$ cat src/rtl/sm4_key_ctrl.sv
// SM4 key-schedule controller: hands the master key to the expansion pipeline,
// banks the 32 returned round keys and streams them in encrypt or decrypt order.
//   state  | meaning
//   IDLE   | no valid schedule, ready for a key
//   EXPAND | waiting for RK_READY_i, bounded by TIMEOUT
//   LOADED | bank holds a schedule, ready for a key or a stream request
//   STREAM | emitting 32 consecutive round keys
module sm4_key_ctrl #(
    parameter int TIMEOUT = 40
) (
    input  logic          CLK_i,
    input  logic          RST_N_i,
    input  logic [127:0]  KEY_i,
    input  logic          KEY_VALID_i,
    output logic          KEY_READY_o,
    output logic [127:0]  MK_o,
    output logic          MK_VALID_o,
    input  logic [1023:0] RK_i,
    input  logic          RK_READY_i,
    input  logic          RK_REQ_i,
    input  logic          DEC_i,
    output logic [31:0]   RK_o,
    output logic          RK_VALID_o,
    output logic          RK_LAST_o,
    output logic          KEY_LOADED_o,
    output logic          ERR_o
);

    typedef enum logic [1:0] {
        IDLE   = 2'd0,
        EXPAND = 2'd1,
        LOADED = 2'd2,
        STREAM = 2'd3
    } state_t;

    localparam logic [5:0] LAST_WAIT = 6'(TIMEOUT - 1);

    state_t      state;
    logic [5:0]  wait_cnt;
    logic [4:0]  idx;
    logic        dec_lat;
    logic [31:0] bank [32];
    logic        key_xfer;
    logic        bank_wr;

    assign KEY_READY_o = (state == IDLE) || (state == LOADED);
    assign key_xfer    = KEY_VALID_i & KEY_READY_o;
    assign bank_wr     = RST_N_i && (state == EXPAND) && RK_READY_i;

    always_ff @(posedge CLK_i) begin
        if (!RST_N_i) begin
            state        <= IDLE;
            MK_o         <= '0;
            MK_VALID_o   <= 1'b0;
            RK_o         <= '0;
            RK_VALID_o   <= 1'b0;
            RK_LAST_o    <= 1'b0;
            KEY_LOADED_o <= 1'b0;
            ERR_o        <= 1'b0;
            wait_cnt     <= '0;
            idx          <= '0;
            dec_lat      <= 1'b0;
        end else begin
            MK_VALID_o <= 1'b0;
            RK_VALID_o <= 1'b0;
            RK_LAST_o  <= 1'b0;
            // A key load outranks a stream request arriving in the same LOADED cycle.
            if (key_xfer) begin
                MK_o         <= KEY_i;
                MK_VALID_o   <= 1'b1;
                wait_cnt     <= '0;
                KEY_LOADED_o <= 1'b0;
                ERR_o        <= 1'b0;
                state        <= EXPAND;
            end else begin
                case (state)
                    IDLE: begin
                        state <= IDLE;
                    end
                    EXPAND: begin
                        if (wait_cnt != 6'd63) begin
                            wait_cnt <= wait_cnt + 6'd1;
                        end
                        if (RK_READY_i) begin
                            KEY_LOADED_o <= 1'b1;
                            state        <= LOADED;
                        end else if (wait_cnt == LAST_WAIT) begin
                            ERR_o <= 1'b1;
                            state <= IDLE;
                        end
                    end
                    LOADED: begin
                        if (RK_REQ_i) begin
                            dec_lat <= DEC_i;
                            idx     <= '0;
                            state   <= STREAM;
                        end
                    end
                    STREAM: begin
                        // For a 5-bit index, 31-idx is simply its complement.
                        RK_o       <= bank[dec_lat ? ~idx : idx];
                        RK_VALID_o <= 1'b1;
                        RK_LAST_o  <= (idx == 5'd31);
                        idx        <= idx + 5'd1;
                        if (idx == 5'd31) begin
                            state <= LOADED;
                        end
                    end
                    default: begin
                        state <= IDLE;
                    end
                endcase
            end
        end
    end

    always_ff @(posedge CLK_i) begin
        if (bank_wr) begin
            for (int i = 0; i < 32; i++) begin
                bank[i] <= RK_i[1023 - 32*i -: 32];
            end
        end
    end

endmodule

$ cat config.mk
export PLATFORM = ihp-sg13g2
export DESIGN_NAME = sm4_key_ctrl
export DESIGN_NICKNAME = d
export VERILOG_FILES = /design/src/rtl/sm4_key_ctrl.sv
export SDC_FILE = /design/constraint.sdc
export NUM_CORES = 1
export LEC_CHECK = 0
export BUFFER_PORTS_ARGS = -buffer_cell sg13g2_buf_2
export CAP_MARGIN = 20
export CORE_AREA = 22 22 623 506
export CTS_BUF_LIST = sg13g2_buf_2
export CTS_CLUSTER_DIAMETER = 40
export DETAILED_ROUTE_END_ITERATION = 8
export DIE_AREA = 0 0 645 528
export GPL_ROUTABILITY_DRIVEN = 0
export GPL_TIMING_DRIVEN = 1
export PLACE_DENSITY = 0.71
export RECOVER_POWER = 100
export REMOVE_ABC_BUFFERS = 1
export SYNTH_ARGS = -nofsm -noshare
export SYNTH_HDL_FRONTEND = slang
export SYNTH_SLANG_ARGS = --single-unit
$ cat constraint.sdc
create_clock -name CLK_i -period 1.3 [get_ports CLK_i]
set_input_delay 0.13 -clock CLK_i [delete_from_list [all_inputs] [get_ports CLK_i]]
set_output_delay 0.13 -clock CLK_i [all_outputs]
set_load 0.03 [all_outputs]
==> reports/summary.txt <==
initial antenna violation count: 31
Setup CP Type: flop to flop
post-layout instance area: 0.202 mm²
Die H: 528 µm
vias per std cell: 6.91
internal power: 83.0 mW
detailed-placement wirelength estimate: 291 mm
crit end category: flop
std cell rows: 127
failing checks: fanout limit, setup timing
router iterations before antenna repair: 5
Setup violations, final: 720
Final Critical Period: 1.95 ns
max-fanout violation count: 1
RSZ-0062 raised after global routing: true
Buf/Inv on CP: 5
period utilization: 150%
GRT Util Overall: 16.5%
Cell Chain, Critical Path: buf_2 > buf_8 > buf_8 > buf_1 > buf_1 > nand2b_1 > o21ai_1 > a22oi_1 > nand3_1 > and4_1 > a221oi_1
Place WS: -0.666 ns
fin nets: 13011
commonest cells after routing, fill and taps aside: dlygate4sd3_1, buf_2, tiehi
Top FF cell, synth: dfrbpq_1
final setup skew: 0.124 ns
synth warn: 1
DRC errors left: 0
Critical Path AT: 2.75 ns
WL per Instance: 50.4 µm
delay-heaviest family, CP: buffers and inverters
Worst EP required: 2.10 ns
crit-path max cell delay: 0.28 ns
core region area: 0.288 mm²
share of layout cells above drive strength 1: 21.6%
max-slew violation count: 0
status: complete, but fails checks
largest net degree at the start of global routing: 17
Final Hold Viols: 0
CTS tree: done
Leakage: 8080 nW
DP Area: 0.140 mm²
Avg Inst Size Synth: 21.8 µm²
WL Metal4: 134 mm
Switch Pwr: 30.8 mW
vias in the first global route: 65991
remaining global-route overflow: 0
clk sink count: 1203
Power Total: 114 mW
Root Driver: buf_2
Synth cell types: 34
Routed Antenna Nets: 0
Startpoint Class: flop
pwr dens: 565 mW/mm²
clock-pin slew on the worst setup and hold paths: 0.11 ns
Hold Path Cell Cnt: 4
path length in cells of the critical path: 11
clk buf depth: 4
full die area: 0.341 mm²
Critical Path Slowest Stage Cell: a221oi_1
placed instance count: 8254
H-Tree Depth: 6
PnR worst setup slack: -0.648 ns
worst skew pair latency: 0.98 ns
routed vias: 83221
DIE WIDTH: 645 µm
Seq cells post-synth: 1203
Post-Syn Area: 0.115 mm²
DR WL Metal3: 207 mm
part of the power in the clock network: 17.2%
commonest non-fill, non-tap cell in the layout: dlygate4sd3_1
Area Overhead vs Synth: 75.1%
initial core utilization: 39.9%
Max Cap Viol: 0
worst vdd ir: 12600 µV
highest clock rate: 0.513 GHz
switching share of total power: 27.1%
maximum fanout along the worst path: 8
final WL: 607 mm
final non-filler cell total: 12048
Hold Crit Class: input port to flop
Hold WS: 0.145 ns
sequential share of power: 60.1%
global-route wire length before repair: 620 mm
Ports: 1324
Port-buffer cells: 1323
Rel. slew slack: 80.3%
cells after synthesis: 5279
TAP cells: 0
Combinational Power Share: 22.6%
Slew @ Worst Pin: 0.493 ns
DRT Metal2 WL: 260 mm
R2R depth: 11
sequential fraction of the synthesis area: 51.2%
total CTS buffers: 322
DRT iter0 DRCs: 11695
-- logic make-up after synthesis --
kind of cell | Yosys count | synth area share (%)
AND/OR/NAND/NOR | 997 | 7.63
other | 1 | 0.00631
XOR/XNOR | 9 | 0.113
multiplexers | 1248 | 21.9
flip-flops | 1203 | 51.2
AO/OA/AOI/OAI | 1207 | 10.5
buffers and inverters | 614 | 8.69
-- path summary, 6_finish.rpt --
check / startpoint / end / slack (ns)
min reg2reg: state[1] / state[1] / 0.32
max reg2reg: idx[2] / RK_o[1] / -0.65
max: idx[2] / RK_o[1] / -0.65
min: RK_i[297] / bank[22][9] / 0.14
-- registers in the layout, summed over array words and instances (netlist names) --
register	flops
KEY_LOADED_o	1
bank	1024
state	2
idx	5
ERR_o	1
RK_LAST_o	1
MK_VALID_o	1
RK_VALID_o	1
RK_o	32
dec_lat	1
MK_o	128
wait_cnt	6
-- cells in the mapped netlist, drive strengths merged, types with 39 or more instances --
master,n,area (µm²)
dfrbpq,1203,58900
mux2,1120,20300
o21ai,711,6450
nand2b,485,4400
buf,480,9260
a22oi,354,3840
nor2,214,1560
inv,134,742
nand3,132,1200
mux4,128,4880
a221oi,65,943
a21oi,44,405
nand2,42,308
nor2b,39,357
-- worst register-to-register path: cells and delay by family, from the launching register on --
| family | cells | stage delay [ns] |
|---|---|---|
| AO/OA/AOI/OAI | 3 | 0.54 |
| flip-flops | 1 | 0.23 |
| AND/OR/NAND/NOR | 3 | 0.39 |
| buffers and inverters | 5 | 0.68 |
-- stage by stage --
step,setup TNS (ns),utilization (%)
3_3_place_gp,-58.32,48.5
5_1_grt,-197.10,69.9
4_1_cts,-37.41,61.5
3_5_place_dp,-51.18,48.5
6_report,-60.79,69.9
2_1_floorplan,-,-
-- per-layer routing --
metal	part of all wire (%)	track usage (%)	vias to the layer above
Metal1	-	-	32314
Metal3	34	24.0	10627
Metal2	43	39.7	39590
Metal5	0.95	0.271	-
Metal4	22	3.79	690
-- repair_timing --
item,4_1_cts,5_1_grt
setup endpoints to repair,1055,1042
resized for setup,558,298
pin swaps,18,34
hold buffers,1776,1238
setup buffers,134,135
endpoints found under the hold margin,1203,1187
-- power groups by stage --
stage               Combinational (mW)  Sequential, mW  Clock [mW]
finish                            25.8            68.5        19.6
global route                      26.5            68.7        20.2
CTS                               19.5            66.8        16.3
detailed placement                15.6            67.6           0
global placement                  15.3            67.2           0
floorplan                         14.4            60.4           0
-- final cells by class --
cell class | instances | area [µm²]
clock buffers | 337 | 3060
multi-input cells | 3461 | 46300
inverters | 134 | 746
flip-flops and latches | 1203 | 59200
fillers | 10381 | 86700
tie cells | 1203 | 8730
diodes | 32 | 174
repair buffers | 5528 | 82100
clock inverters | 150 | 1260
Note: power is estimated with default switching activity, not from simulation.
